--- src/rtl/cu_pkg.sv ---
// rtl/cu_pkg.sv - shared types, encodings and condition evaluation for the multicycle control unit
package cu_pkg;

   // Main sequencer states
   typedef enum logic [3:0] {
      S_FETCH,
      S_DECODE,
      S_MEMADR,
      S_MEMRD,
      S_MEMWB,
      S_MEMWR,
      S_EXECUTER,
      S_EXECUTEI,
      S_ALUWB,
      S_BRANCH
   } state_t;

   // ALU operation codes; EOR and MOV exist only when ALUControl is 3+ bits wide
   localparam logic [2:0] ALU_ADD = 3'b000;
   localparam logic [2:0] ALU_SUB = 3'b001;
   localparam logic [2:0] ALU_AND = 3'b010;
   localparam logic [2:0] ALU_ORR = 3'b011;
   localparam logic [2:0] ALU_EOR = 3'b100;
   localparam logic [2:0] ALU_MOV = 3'b101;

   // Data-processing cmd field encodings
   localparam logic [3:0] CMD_AND = 4'b0000;
   localparam logic [3:0] CMD_EOR = 4'b0001;
   localparam logic [3:0] CMD_SUB = 4'b0010;
   localparam logic [3:0] CMD_ADD = 4'b0100;
   localparam logic [3:0] CMD_CMP = 4'b1010;
   localparam logic [3:0] CMD_ORR = 4'b1100;
   localparam logic [3:0] CMD_MOV = 4'b1101;

   // Instruction classes
   localparam logic [1:0] OP_DP    = 2'b00;
   localparam logic [1:0] OP_MEM   = 2'b01;
   localparam logic [1:0] OP_B     = 2'b10;
   localparam logic [1:0] OP_UNDEF = 2'b11;

   // Result and ALU B-operand mux encodings
   localparam logic [1:0] RES_ALUOUT     = 2'b00;
   localparam logic [1:0] RES_READ       = 2'b01;
   localparam logic [1:0] RES_ALU_DIRECT = 2'b10;
   localparam logic [1:0] SRCB_REG       = 2'b00;
   localparam logic [1:0] SRCB_IMM       = 2'b01;
   localparam logic [1:0] SRCB_FOUR      = 2'b10;

   // ARM condition evaluation against the stored NZCV flags
   function automatic logic condition_check(input logic [3:0] cond, input logic [3:0] nzcv);
      logic n, z, c, v;
      {n, z, c, v} = nzcv;
      case (cond)
         4'b0000: condition_check = z;
         4'b0001: condition_check = ~z;
         4'b0010: condition_check = c;
         4'b0011: condition_check = ~c;
         4'b0100: condition_check = n;
         4'b0101: condition_check = ~n;
         4'b0110: condition_check = v;
         4'b0111: condition_check = ~v;
         4'b1000: condition_check = c & ~z;
         4'b1001: condition_check = ~c | z;
         4'b1010: condition_check = (n == v);
         4'b1011: condition_check = (n != v);
         4'b1100: condition_check = ~z & (n == v);
         4'b1101: condition_check = z | (n != v);
         default: condition_check = 1'b1;
      endcase
   endfunction

endpackage

--- src/rtl/cu_alu_decoder.sv ---
// rtl/cu_alu_decoder.sv - data-processing cmd/S decode to ALU operation, flag-write mask and no-write
module cu_alu_decoder
   import cu_pkg::*;
#(
   parameter int ALU_CTRL_W = 2
) (
   input  logic [4:0]            funct,
   output logic [ALU_CTRL_W-1:0] alu_control,
   output logic [1:0]            flag_w,
   output logic                  no_write
);

   logic [3:0] cmd;
   logic       s;

   assign cmd = funct[4:1];
   assign s   = funct[0];

   // Unsupported commands (including EOR/MOV on a narrow ALU) become harmless no-ops
   always_comb begin
      alu_control = ALU_CTRL_W'(ALU_ADD);
      flag_w      = 2'b00;
      no_write    = 1'b0;
      case (cmd)
         CMD_ADD: begin
            alu_control = ALU_CTRL_W'(ALU_ADD);
            flag_w      = {s, s};
         end
         CMD_SUB: begin
            alu_control = ALU_CTRL_W'(ALU_SUB);
            flag_w      = {s, s};
         end
         CMD_AND: begin
            alu_control = ALU_CTRL_W'(ALU_AND);
            flag_w      = {s, 1'b0};
         end
         CMD_ORR: begin
            alu_control = ALU_CTRL_W'(ALU_ORR);
            flag_w      = {s, 1'b0};
         end
         CMD_CMP: begin
            alu_control = ALU_CTRL_W'(ALU_SUB);
            flag_w      = 2'b11;
            no_write    = 1'b1;
         end
         CMD_EOR: begin
            if (ALU_CTRL_W >= 3) begin
               alu_control = ALU_CTRL_W'(ALU_EOR);
               flag_w      = {s, 1'b0};
            end else begin
               no_write = 1'b1;
            end
         end
         CMD_MOV: begin
            if (ALU_CTRL_W >= 3) begin
               alu_control = ALU_CTRL_W'(ALU_MOV);
               flag_w      = {s, 1'b0};
            end else begin
               no_write = 1'b1;
            end
         end
         default: begin
            no_write = 1'b1;
         end
      endcase
   end

endmodule

--- src/rtl/multicycle_control_unit.sv ---
// rtl/multicycle_control_unit.sv - multicycle ARM control FSM with memory wait, timeout and flags
module multicycle_control_unit
   import cu_pkg::*;
#(
   parameter int ALU_CTRL_W  = 2,
   parameter int MEM_TIMEOUT = 0
) (
   input  logic                  clk,
   input  logic                  rst,
   input  logic [3:0]            Cond,
   input  logic [1:0]            Op,
   input  logic [5:0]            Funct,
   input  logic [3:0]            Rd,
   input  logic [3:0]            ALUFlags,
   input  logic                  MemReady,
   output logic                  PCWrite,
   output logic                  AdrSrc,
   output logic                  MemRead,
   output logic                  MemWrite,
   output logic                  IRWrite,
   output logic                  RegWrite,
   output logic [1:0]            ResultSrc,
   output logic                  ALUSrcA,
   output logic [1:0]            ALUSrcB,
   output logic [1:0]            ImmSrc,
   output logic [1:0]            RegSrc,
   output logic [ALU_CTRL_W-1:0] ALUControl,
   output logic                  BusErr
);

   localparam int CNT_W = (MEM_TIMEOUT > 1) ? $clog2(MEM_TIMEOUT) : 1;
   localparam logic [CNT_W-1:0] CNT_LIMIT = CNT_W'((MEM_TIMEOUT > 0) ? MEM_TIMEOUT - 1 : 0);

   state_t                state;
   state_t                next_state;
   logic [3:0]            nzcv;
   logic                  cond_ex_q;
   logic [CNT_W-1:0]      wait_cnt;
   logic [ALU_CTRL_W-1:0] dec_alu_control;
   logic [1:0]            flag_w;
   logic                  no_write;
   logic                  cond_ex;
   logic                  mem_wait;
   logic                  timeout;

   cu_alu_decoder #(
      .ALU_CTRL_W (ALU_CTRL_W)
   ) u_alu_decoder (
      .funct       (Funct[4:0]),
      .alu_control (dec_alu_control),
      .flag_w      (flag_w),
      .no_write    (no_write)
   );

   assign cond_ex  = condition_check(Cond, nzcv);
   assign mem_wait = ((state == S_FETCH) || (state == S_MEMRD) || (state == S_MEMWR)) && !MemReady;
   assign timeout  = (MEM_TIMEOUT > 0) && mem_wait && (wait_cnt == CNT_LIMIT);

   assign ImmSrc = Op;
   assign RegSrc = {(Op == OP_MEM) && !Funct[0], (Op == OP_B)};

   // Next-state selection; a timeout abandons the access and returns to FETCH
   always_comb begin
      next_state = state;
      case (state)
         S_FETCH:    next_state = MemReady ? S_DECODE : S_FETCH;
         S_DECODE: begin
            if (!cond_ex)                     next_state = S_FETCH;
            else if (Op == OP_MEM)            next_state = S_MEMADR;
            else if (Op == OP_DP && Funct[5]) next_state = S_EXECUTEI;
            else if (Op == OP_DP)             next_state = S_EXECUTER;
            else if (Op == OP_B)              next_state = S_BRANCH;
            else                              next_state = S_FETCH;
         end
         S_MEMADR:   next_state = Funct[0] ? S_MEMRD : S_MEMWR;
         S_MEMRD:    next_state = MemReady ? S_MEMWB : (timeout ? S_FETCH : S_MEMRD);
         S_MEMWR:    next_state = (MemReady || timeout) ? S_FETCH : S_MEMWR;
         S_EXECUTER,
         S_EXECUTEI: next_state = no_write ? S_FETCH : S_ALUWB;
         default:    next_state = S_FETCH;
      endcase
   end

   // State, condition latch, NZCV flags and memory wait counter
   always_ff @(posedge clk or negedge rst) begin
      if (!rst) begin
         state     <= S_FETCH;
         nzcv      <= 4'b0000;
         cond_ex_q <= 1'b0;
         wait_cnt  <= '0;
      end else begin
         state <= next_state;
         if (state == S_DECODE) begin
            cond_ex_q <= cond_ex;
         end
         if (((state == S_EXECUTER) || (state == S_EXECUTEI)) && cond_ex_q) begin
            if (flag_w[1]) nzcv[3:2] <= ALUFlags[3:2];
            if (flag_w[0]) nzcv[1:0] <= ALUFlags[1:0];
         end
         // Cleared on timeout as well, since a FETCH timeout leaves the state unchanged
         if ((MEM_TIMEOUT == 0) || (next_state != state) || timeout) begin
            wait_cnt <= '0;
         end else if (mem_wait) begin
            wait_cnt <= wait_cnt + CNT_W'(1);
         end
      end
   end

   // Moore output decode; strobes are forced low while reset is asserted
   always_comb begin
      PCWrite    = 1'b0;
      AdrSrc     = 1'b0;
      MemRead    = 1'b0;
      MemWrite   = 1'b0;
      IRWrite    = 1'b0;
      RegWrite   = 1'b0;
      ResultSrc  = RES_ALU_DIRECT;
      ALUSrcA    = 1'b1;
      ALUSrcB    = SRCB_FOUR;
      ALUControl = ALU_CTRL_W'(ALU_ADD);
      BusErr     = timeout;
      case (state)
         S_FETCH: begin
            MemRead = 1'b1;
            IRWrite = MemReady;
            PCWrite = MemReady;
         end
         S_MEMADR: begin
            ALUSrcA    = 1'b0;
            ALUSrcB    = SRCB_IMM;
            ALUControl = Funct[3] ? ALU_CTRL_W'(ALU_ADD) : ALU_CTRL_W'(ALU_SUB);
         end
         S_MEMRD: begin
            AdrSrc  = 1'b1;
            MemRead = 1'b1;
         end
         S_MEMWB: begin
            ResultSrc = RES_READ;
            RegWrite  = 1'b1;
            PCWrite   = (Rd == 4'd15);
         end
         S_MEMWR: begin
            AdrSrc   = 1'b1;
            MemWrite = 1'b1;
         end
         S_EXECUTER: begin
            ALUSrcA    = 1'b0;
            ALUSrcB    = SRCB_REG;
            ALUControl = dec_alu_control;
         end
         S_EXECUTEI: begin
            ALUSrcA    = 1'b0;
            ALUSrcB    = SRCB_IMM;
            ALUControl = dec_alu_control;
         end
         S_ALUWB: begin
            ResultSrc = RES_ALUOUT;
            RegWrite  = 1'b1;
            PCWrite   = (Rd == 4'd15);
         end
         S_BRANCH: begin
            ALUSrcA   = 1'b0;
            ALUSrcB   = SRCB_IMM;
            ResultSrc = RES_ALU_DIRECT;
            PCWrite   = 1'b1;
         end
         default: begin
         end
      endcase
      if (!rst) begin
         PCWrite  = 1'b0;
         IRWrite  = 1'b0;
         RegWrite = 1'b0;
         MemRead  = 1'b0;
         MemWrite = 1'b0;
         BusErr   = 1'b0;
      end
   end

endmodule

--- config.mk ---
export PLATFORM = ihp-sg13g2
export DESIGN_NAME = multicycle_control_unit
export DESIGN_NICKNAME = d
export VERILOG_FILES = /design/src/rtl/cu_pkg.sv /design/src/rtl/cu_alu_decoder.sv /design/src/rtl/multicycle_control_unit.sv
export SDC_FILE = /design/constraint.sdc
export NUM_CORES = 1
export LEC_CHECK = 0
export BUFFER_PORTS_ARGS = -buffer_cell sg13g2_buf_2
export CAP_MARGIN = 5
export CORE_AREA = 17 17 80 83
export CTS_CLUSTER_DIAMETER = 120
export CTS_CLUSTER_SIZE = 6
export DETAILED_ROUTE_END_ITERATION = 8
export DIE_AREA = 0 0 97 100
export PLACE_DENSITY = 0.64
export SKIP_LAST_GASP = 1
export SLEW_MARGIN = 25
export SYNTH_ARGS = -nofsm -noshare
export SYNTH_HDL_FRONTEND = slang
export SYNTH_SLANG_ARGS = --single-unit
--- constraint.sdc ---
create_clock -name clk -period 1.3 [get_ports clk]
set_input_delay 0.13 -clock clk [delete_from_list [all_inputs] [get_ports clk]]
set_output_delay 0.13 -clock clk [all_outputs]
set_load 0.02 [all_outputs]
Word level (Yosys, flattened, before mapping)
Cells that the tools add are included.
W data, S select, Z words.
- register bits: 9
- input port bits: 23
- output and inout bits: 18
- word-level logic and storage cells: 94
- eq/ne operators: 31
- mux-type cells: 30
- bitwise gates (word level): 8
- reduce and logical (&&, ||, !) cells: 21
- operator list (cell ; count):
    $eq A4 B4 Y1 const B ; 11
    $eq A4 B3 Y1 const B ; 9
    $mux W4 ; 6
    $pmux W4 S6 ; 1
    $eq A4 B2 Y1 const B ; 5
    $pmux W1 S14 ; 1
    $reduce_or A2 Y1 ; 7
    $mux W1 ; 13
    $logic_not A4 Y1 ; 3
    $pmux W2 S2 ; 3
    $pmux W2 S3 ; 2
    $mux W3 ; 3
    $eq A4 B1 Y1 const B ; 2
    $reduce_or A4 Y1 ; 2
    $not A1 Y1 ; 4
    $reduce_and A2 Y1 ; 2
    $logic_and A1 B1 Y1 ; 3
    $pmux W1 S3 ; 1
    $reduce_or A3 Y1 ; 1
    $and A1 B1 Y1 ; 2
    $eq A2 B1 Y1 const B ; 1
    $eq A2 B2 Y1 const B ; 1
    $logic_not A2 Y1 ; 1
    $or A1 B1 Y1 ; 2
    other kinds (4) ; 4

Logic depth before layout (Yosys ltp)
Gate-level depths: netlist of the first run.
- word-level depth: 7
- depth in mapped cells: 7
- mapped depth without buffers: 6

Cells and area by module
From an unflattened synthesis of the first run, not the netlist that was laid out.
- cells, all modules: 132
- area total of the unflattened synthesis: 1654.6 um2
- modules (own cells, without submodules) (module ; instances ; cells each ; area each (um2) ; sequential area each (um2)):
    multicycle_control_unit ; 1 ; 115 ; 1496.8 ; 440.9
    cu_alu_decoder ; 1 ; 17 ; 157.9 ; 0.0

Worst setup path after synthesis of the first run
Ideal clock, no wire load.
- path kind: reg2out
- start point: reg state[2]
- end point: out RegWrite
- arrival time: 0.885 ns
- required time: 1.170 ns
- slack: 0.285 ns
- cell stages (with the launch flop): 6
- path buffers: 1
- cell sequence: dfrbpq_1 > buf_1 > nor2b_1 > nand2b_1 > nand3_1 > nor2_1
- longest elaborated chain between the ends: 4
- elaborated cells between the ends (all ways): 5
- classes of those cells: eq/ne: 2; mux: 2; reduce/logical: 1
- RTL lines (item ; line ; text):
    from (decl) ; multicycle_control_unit.sv:34 ; state_t state;
    from (signal assigned) ; multicycle_control_unit.sv:92 ; state <= next_state;
    $eq A4 B4 Y1 or $eq A4 B3 Y1 (tied branches) ; multicycle_control_unit.sv:122 ; case (state)
    $reduce_or A2 Y1 (no source line) * ; n/a ;
    $mux W1 * ; multicycle_control_unit.sv:122 ;
    $mux W1 * ; multicycle_control_unit.sv:170 ; if (!rst) begin
    to (decl) ; multicycle_control_unit.sv:21 ; output logic RegWrite,
Mark *: on every way between the ends. The rest lies on a longest branch, timed or not.

Worst setup path after layout of the first run
- start point: reg state[0]
- end point: out ALUSrcB[0]
- longest elaborated chain between the ends: 3
- elaborated cells between the ends (all ways): 6
- classes of those cells: eq/ne: 4; mux: 1; reduce/logical: 1
- RTL lines (item ; line ; text):
    $eq A4 B3 Y1 (tied with other cells) ; multicycle_control_unit.sv:122 ;
    $reduce_or A3 Y1 (no source line) ; n/a ;
    $pmux W2 S2 * ; multicycle_control_unit.sv:122 ;
    to (decl) ; multicycle_control_unit.sv:24 ; output logic [1:0] ALUSrcB,
Marked as above.

==> impl_metrics.tcl, run 1 <==
set metrics [dict create \
    swShare 0.378 \
    intPower_mw 0.842 \
    path_clk_slew_ns 0.05 \
    drv_slew 0 \
    synth.net_count 145 \
    syn_avg_cell_area_um2 12.6 \
    netlist_area_mm2 0.00153 \
    clock-root-buffer "buf_2" \
    ff_latch_area_um2 441 \
    synth_xor_area_frac 0.0284 \
    pin_count 41 \
    relSlewSlack 0.916 \
    cts_tree "built" \
    synth_comb_area_leader "simple AND/OR/NAND/NOR gates" \
    final_nets 190 \
    cp-end-kind "output port" \
    core-area_mm2 0.00377 \
    grt_max_degree 9 \
    syn_inst 122 \
    fin_util 0.507 \
    grt_pass1_wl_mm 5.55 \
    pwr-share-seq 0.408 \
    synth_compound_area_frac 0.180 \
    cts.path.max_buffers 2 \
    layout-drive-gt1-share 0.295 \
    cts_hold_buf 0 \
    drtPass1Iterations 4 \
    die_y_um 100 \
    r2r_slack_ns 0.22 \
    yosys_warnings 1 \
    synthMuxAreaShare 0.0604 \
    route.detailed.drc 0 \
    fin_crit_ns 1.20 \
    viasPerCell 5.80 \
    synth_cell_types 28 \
    p_leak_nw 122 \
    setup_viol 0 \
    cts_buffers 3 \
    final_cell_mix "44 x buf_2, 12 x o21ai_1, 11 x nor2_1, 10 x inv_1, 10 x nand2_1" \
    htreeDepth 1 \
    clk_latency_ns 0.15 \
    vias 962 \
    min_path_type "primary input to asynchronous set/reset pin" \
    ys_seq_area_frac 0.288 \
    irDropWorstVdd_mv 3.60 \
    start_util 0.406 \
    rsz0062_at_grt "yes" \
    placed_cells 161 \
    grt_pass1_vias 963 \
    ys_ff_latch 9 \
    max_freq_mhz 833 \
    finalWirelength_mm 3.53 \
    drv_fanout 0 \
    die-area_mm2 0.00970 \
    worstPathMaxFanout 6 \
    routabilityCongestion 0.507 \
    area_growth_syn_to_layout_pct 24.9 \
    status "finished, final reports clean" \
    cp.required_ns 1.17 \
    ant_nets 0 \
    final_common_cell "buf_2" \
    antenna_found_initial 0 \
    dp_hpwl_mm 3.04 \
    p_clk_frac 0.077 \
    hold_viol 0 \
    numPortBuffers 39 \
    worstPathArrival_ns 1.07 \
    p_per_area_mw_per_mm2 707 \
    rows 16 \
    die_w_um 97 \
    fin_skew_ns 0.00339 \
    drtIter0Drc 34 \
    synth-simple-area-share 0.363 \
    power_switching_mw 0.511 \
    fin_cells 166 \
    wl_per_cell_um 21.2 \
    antennaDiodeCount 0 \
    pwr-share-comb 0.515 \
    cts.sinks 9 \
    tap_cells 0 \
    fin_crit_sh 0.924 \
    worstSetupPathType "flop to output port" \
    multiInputGateArea_um2 969 \
    grtUsageTotal 0.0524 \
    maxCapViolCount 0 \
    worst_pin_slew_ns 0.211 \
    n_fill_cell 245 \
    globalRouteOverflowTotal 0 \
    start_kind "flop" \
]
[per-stage QoR]
stage                     TNS, ns  setup slack (ns)  total power, mW  cell area [um^2]  hold slack [ns]
after floorplan                 0             0.285             1.05              1530            0.227
after global placement          0             0.183             1.24              1870            0.279
after detailed placement        0             0.106             1.25              1870            0.287
after CTS                       0            0.0444             1.35              1900            0.158
after global routing      -0.0131           -0.0131             1.46              1910            0.144
final                           0            0.0989             1.35              1910            0.160
[flip-flops by register name, summed over array words and instances (netlist names)]
signal,count
nzcv,4
state,4
cond_ex_q,1
[per-layer routing]
metal   track usage  routed length (um)  vias to the layer above  share of wire
Metal4            0                  59                        0          0.017
Metal5            0                   0                        -              0
Metal2        0.144                2020                      434           0.57
Metal1            -                   -                      511              -
Metal3       0.0760                1450                       17           0.41
[logic make-up after synthesis]
| family | Yosys count |
|---|---|
| XOR/XNOR | 3 |
| other | 1 |
| flip-flops | 9 |
| AO/OA/AOI/OAI | 27 |
| AND/OR/NAND/NOR | 61 |
| multiplexers | 5 |
| buffers and inverters | 16 |
[critical path: stages (launching register included)]
cell and delay [ns]:
dfrbpq_1 0.25, inv_1 0.12, nor2_1 0.12, buf_1 0.14, and2_1 0.12, a21o_1 0.07
buf_2 0.10
[synth_stat cells, drive strengths merged]
cell	number	area share
nor3	7	0.046
o21ai	12	0.071
a22oi	6	0.042
tielo	1	0.0047
nand3	3	0.018
nand4	2	0.014
or2	4	0.024
buf	7	0.044
nand3b	3	0.025
mux2	5	0.060
inv	9	0.032
nand2	10	0.047
nor4	3	0.021
xnor2	3	0.028
and2	3	0.018
nor2b	8	0.047
a21o	1	0.0083
a221oi	2	0.019
nor2	11	0.052
dfrbpq	9	0.29
a21oi	6	0.039
or3	1	0.0083
nand2b	6	0.043
[timing repair]
item / in CTS / in global routing
setup endpoints to repair: 0 / 4
setup buffers: 0 / 1
resized for setup: 0 / 1
[final cells by class]
class / count / share of cell area
flip-flops and latches: 9 / 0.230
repair buffers: 47 / 0.217
clock buffers: 3 / 0.0142
tie cells: 1 / 0.00379
clock inverters: 1 / 0.00284
multi-input cells: 96 / 0.506
inverters: 9 / 0.0256
[power groups by stage]
stage	Clock (mW)	Combinational, mW	Sequential (mW)
final	0.104	0.697	0.552
after global routing	0.122	0.774	0.559
after CTS	0.106	0.696	0.552
after detailed placement	0	0.694	0.556
after global placement	0	0.688	0.556
after floorplan	0	0.498	0.547
[path summary, 6_finish.rpt]
check | from | end | cells after the start
hold reg to reg | cond_ex_q | cond_ex_q | 2
setup / recovery | state[0] | ALUSrcB[0] | 6
max in group asynchronous | rst | state[2] | 2
min in group clk | ALUFlags[1] | nzcv[1] | 2
setup reg to reg | nzcv[0] | state[3] | 7
hold / removal | rst | nzcv[1] | 1
Power figures use the tool's default switching activity.
==> run 2: changes to the inputs <==
Settings changed: PLACE_DENSITY 0.64 to 0.67.
Clock period 1.3 ns to 1.1 ns, I/O delays scaled along.
==> impl_metrics.tcl, run 2 (synthesis gave the netlist of run 1 again) <==
set metrics [dict create \
    antenna_found_initial 0 \
    clock-root-buffer "buf_2" \
    die_y_um 100 \
    final_nets 194 \
    rsz0062_at_grt "yes" \
    fin_skew_ns 0.00283 \
    total_power_mw 1.67 \
    setup.worst_path.end "nzcv[3]" \
    routabilityCongestion 0.554 \
    preCtsSetupSlack_ns 0.0447 \
    final_cell_mix "46 x buf_2, 12 x o21ai_1, 10 x nand2_1, 9 x inv_1, 9 x nor2_1" \
    grt_max_degree 9 \
    p_leak_nw 118 \
    fin_crit_sh 0.961 \
    power_switching_mw 0.630 \
    start_kind "flop" \
    ff_latch_area_um2 448 \
    layout-drive-gt1-share 0.371 \
    viasPerCell 5.58 \
    grt_pass1_wl_mm 5.79 \
    worst_pin_slew_ns 0.205 \
    core-area_mm2 0.00377 \
    pwr-share-comb 0.525 \
    tap_cells 0 \
    p_per_area_mw_per_mm2 836 \
    dp_hpwl_mm 3.14 \
    worstSetupPathType "flop to flop" \
    n_fill_cell 244 \
    cts_tree "built" \
    max_freq_mhz 946 \
    swShare 0.377 \
    cts_hold_buf 0 \
    drtIter0Drc 44 \
    die_w_um 97 \
    grtUsageTotal 0.0529 \
    drv_fanout 0 \
    route.detailed.drc 0 \
    pwr-share-seq 0.404 \
    reg.largest.list "nzcv x4, state x4, cond_ex_q x1" \
    worstPathArrival_ns 1.10 \
    startpoint "state[3]" \
    cts_buffers 3 \
    relSlewSlack 0.918 \
    r2r_slack_ns 0.04 \
    cp-end-kind "flop" \
    worstPathMaxFanout 5 \
    hold_viol 0 \
    finalWirelength_mm 3.62 \
    antennaDiodeCount 0 \
    globalRouteOverflowTotal 0 \
    p_clk_frac 0.071 \
    die-area_mm2 0.00970 \
    cp.required_ns 1.14 \
    vias 949 \
    timing.rr.end "nzcv[3]" \
    path_clk_slew_ns 0.05 \
    status "finished, final reports clean" \
    drtPass1Iterations 4 \
    numPortBuffers 39 \
    cts.sinks 9 \
    clk_latency_ns 0.15 \
    pin_count 41 \
    min_path_type "primary input to asynchronous set/reset pin" \
    hold_ws_ns 0.146 \
    reg2reg_from "state[3]" \
    cts.path.max_buffers 2 \
    area_growth_syn_to_layout_pct 30.4 \
    start_util 0.406 \
    grt_pass1_vias 1001 \
    reg2reg_depth 6 \
    fin_crit_ns 1.06 \
    maxCapViolCount 0 \
    setup_viol 0 \
    irDropWorstVdd_mv 6.11 \
    htreeDepth 1 \
    ant_nets 0 \
    intPower_mw 1.04 \
    rows 16 \
    wl_per_cell_um 21.3 \
    drv_slew 0 \
    fin_ws_ns 0.0429 \
    multiInputGateArea_mm2 0.00101 \
    final_common_cell "buf_2" \
    fin_util 0.530 \
]
[run 2: cell count changes in the layout (fill, tap and decap cells not counted), moves of 2 or more]
cell and change:
nor2_2 +2, nor3_1 -2, buf_2 +2, dfrbpq_1 -4
nor2_1 -2, nor3_2 +2, dfrbpq_2 +4
[run 2: power by group through the flow]
stage	Sequential (mW)	Combinational (mW)	Clock, mW
after detailed placement	0.668	0.852	0
final	0.675	0.878	0.119
after global placement	0.664	0.842	0
after global routing	0.685	0.975	0.133
after floorplan	0.647	0.589	0
after CTS	0.668	0.859	0.120
[run 2: routing by layer]
layer	wire length, um	vias to the layer above	GRT usage
Metal1	-	520	-
Metal2	2120	425	0.143
Metal3	1480	4	0.0782
Metal4	21	0	0
Metal5	0	-	0
[run 2: repair_timing]
| item | 4_1_cts | 5_1_grt |
|---|---|---|
| pin swaps | 1 | 4 |
| setup endpoints to repair | 3 | 14 |
| hold endpoints to repair | 0 | 0 |
| setup buffers | 1 | 0 |
| gates resized for setup | 4 | 11 |
[run 2: critical path: stages, from the launching register on]
cell and delay, ns:
dfrbpq_2 0.21, nand2b_2 0.12, nor3_2 0.12, buf_1 0.11, nand2_1 0.08, or2_1 0.15
mux2_2 0.15
[run 2: worst min path at each step]
stage / cells after the start / endpoint / slack (ns) / start
global placement: 2 / cond_ex_q / 0.28 / cond_ex_q
detailed placement: 2 / cond_ex_q / 0.28 / cond_ex_q
CTS: 1 / nzcv[1] / 0.15 / rst
global route: 2 / nzcv[0] / 0.13 / ALUFlags[0]
floorplan: 0 / cond_ex_q / 0.21 / rst
finish: 1 / nzcv[1] / 0.15 / rst
[run 2: layout make-up]
cell class | count | share of cell area
Multi-Input combinational cell | 96 | 0.503
Sequential cell | 9 | 0.224
Timing Repair Buffer | 51 | 0.228
Clock inverter | 1 | 0.00272
Clock buffer | 3 | 0.0136
Tie cell | 1 | 0.00363
Inverter | 9 | 0.0254
[run 2: stage by stage]
step	setup TNS, ns	std cells	area [um^2]
after CTS	-0.00175	170	1960
after floorplan	0	122	1530
after global placement	0	166	1910
after detailed placement	0	166	1910
after global routing	-0.110	170	2000
final	0	170	2000
==> run 3: changes to the inputs <==
Settings changed: CORE_AREA 17 17 80 83 to not set, CORE_ASPECT_RATIO set to 1.1, CORE_MARGIN set to 17, CORE_UTILIZATION set to 31, DIE_AREA 0 0 97 100 to not set, PLACE_DENSITY 0.67 to 0.52.
Clock period 1.1 ns to 1 ns, I/O delays scaled along.
==> impl_metrics.tcl, run 3 (synthesis gave the netlist of run 1 again) <==
set metrics [dict create \
    placed_cells 173 \
    status "complete, but fails checks" \
    dp_hpwl_mm 3.19 \
    drtIter0Drc 43 \
    final_nets 211 \
    pwr-share-comb 0.580 \
    rsz0062_at_grt "yes" \
    die_y_um 108 \
    fin_cells 187 \
    cts.sinks 9 \
    htreeDepth 1 \
    vias 1013 \
    grtUsageTotal 0.0491 \
    pin_count 41 \
    fin_util 0.468 \
    numPortBuffers 39 \
    cp.required_ns 0.90 \
    worst_pin_slew_ns 0.181 \
    crit_path_frequent_cell "buf_2" \
    drv_slew 0 \
    drv_fanout 0 \
    cts.path.max_buffers 2 \
    maxCapViolCount 0 \
    p_clk_frac 0.088 \
    drtPass1Iterations 4 \
    clk_latency_ns 0.17 \
    worstPathArrival_ns 0.97 \
    fin_crit_ns 1.07 \
    cp-end-kind "output port" \
    route.detailed.drc 0 \
    crit_buf_inv 2 \
    rows 19 \
    min_path_type "primary input to flop" \
    relSlewSlack 0.928 \
    cp_cell_sequence "nand2b_2 -> nor3_2 -> buf_2 -> a22oi_1 -> o21ai_1 -> buf_2" \
    cts_tree "built" \
    power_switching_mw 0.794 \
    core-area_mm2 0.00479 \
    die_w_um 101 \
    violations "setup timing" \
    routabilityCongestion 0.558 \
    path_clk_slew_ns 0.04 \
    reg.largest.list "nzcv x4, state x4, cond_ex_q x1" \
    fin_ws_ns -0.0670 \
    p_leak_nw 169 \
    critPathSlowestCell "dfrbpq_2" \
    final_common_cell "buf_2" \
    swShare 0.361 \
    critPathTopFamily "simple AND/OR/NAND/NOR gates" \
    n_fill_cell 315 \
    clock-root-buffer "buf_4" \
    wl_per_cell_um 21.0 \
    fin_skew_ns 0.00198 \
    final_cell_mix "43 x buf_2, 21 x buf_1, 12 x o21ai_1, 9 x inv_1, 8 x nand2_1" \
    setup_viol 15 \
    grt_pass1_wl_mm 6.02 \
    worstSetupPathType "flop to output port" \
    critical-path-max-stage-delay_ns 0.19 \
    fin_crit_sh 1.07 \
    antenna_found_initial 0 \
    hold_viol 0 \
    finalWirelength_mm 3.93 \
    irDropWorstVdd_mv 5.82 \
    intPower_mw 1.40 \
    layout-drive-gt1-share 0.385 \
    start_util 0.320 \
    pwr-share-seq 0.332 \
    grt_max_degree 9 \
    p_per_area_mw_per_mm2 981 \
    start_kind "flop" \
    r2r_slack_ns -0.06 \
    max_freq_mhz 937 \
    tap_cells 0 \
    globalRouteOverflowTotal 0 \
    ant_nets 0 \
    cts_buffers 3 \
    antennaDiodeCount 0 \
    viasPerCell 5.42 \
    area_growth_syn_to_layout_pct 46.2 \
    die-area_mm2 0.0109 \
    worstPathMaxFanout 3 \
    grt_pass1_vias 1033 \
]
==> run 3: timing repair <==
action                                  in CTS  in global routing
setup buffers                                2                  8
hold buffers                                 0                  0
endpoints found under the hold margin        0                  0
pin swaps                                    6                 10
endpoints found under the setup margin      16                 20
gates resized for setup                     10                 17
==> run 3: worst paths after layout <==
check,from,to,cells after the start
max,state[3],ALUControl[0],6
min,ALUFlags[1],nzcv[1],2
min reg2reg,cond_ex_q,cond_ex_q,2
min in group asynchronous,rst,nzcv[3],1
max reg2reg,state[3],nzcv[3],7
max in group asynchronous,rst,nzcv[0],2
==> run 3: worst register-to-register path, delay by kind of cell, from the launching register on <==
kind                   cells  stage delay (ns)
AND/OR/NAND/NOR            4             0.43
flip-flops                 1             0.19
multiplexers               1             0.15
buffers and inverters      2             0.18
==> run 3: metal layers <==
metal	up-vias	routed length (um)	GRT usage
Metal1	558	-	-
Metal2	449	2350	0.137
Metal3	6	1570	0.0710
Metal4	0	16	0
Metal5	-	0	0
==> run 3: power by group through the flow <==
stage / clock, mW / combinational [mW] / sequential (mW)
2_1_floorplan: 0 / 0.648 / 0.711
3_3_place_gp: 0 / 1.01 / 0.706
3_5_place_dp: 0 / 1.01 / 0.707
4_1_cts: 0.197 / 1.10 / 0.708
5_1_grt: 0.213 / 1.40 / 0.740
6_report: 0.193 / 1.28 / 0.729
==> run 3: cell type report <==
cell class              count  area, um^2  share of cell area
flip-flops and latches      9         450               0.201
repair buffers             68         650               0.290
tie cells                   1        7.26             0.00324
inverters                   9        54.4              0.0243
clock buffers               3        43.5              0.0194
clock inverters             1        5.44             0.00243
multi-input cells          96        1030               0.460
==> run 3: stage by stage <==
| step | setup WS (ns) | cell area, um^2 | total power [mW] | hold WS, ns | TNS [ns] |
|---|---|---|---|---|---|
| floorplan | 0.000448 | 1530 | 1.36 | 0.197 | 0 |
| global placement | 0.00933 | 1970 | 1.71 | 0.273 | 0 |
| detailed placement | -0.0307 | 1970 | 1.72 | 0.288 | -0.137 |
| CTS | -0.0898 | 2090 | 2.01 | 0.125 | -0.635 |
| global route | -0.154 | 2240 | 2.36 | 0.121 | -1.79 |
| finish | -0.0670 | 2240 | 2.20 | 0.125 | -0.550 |
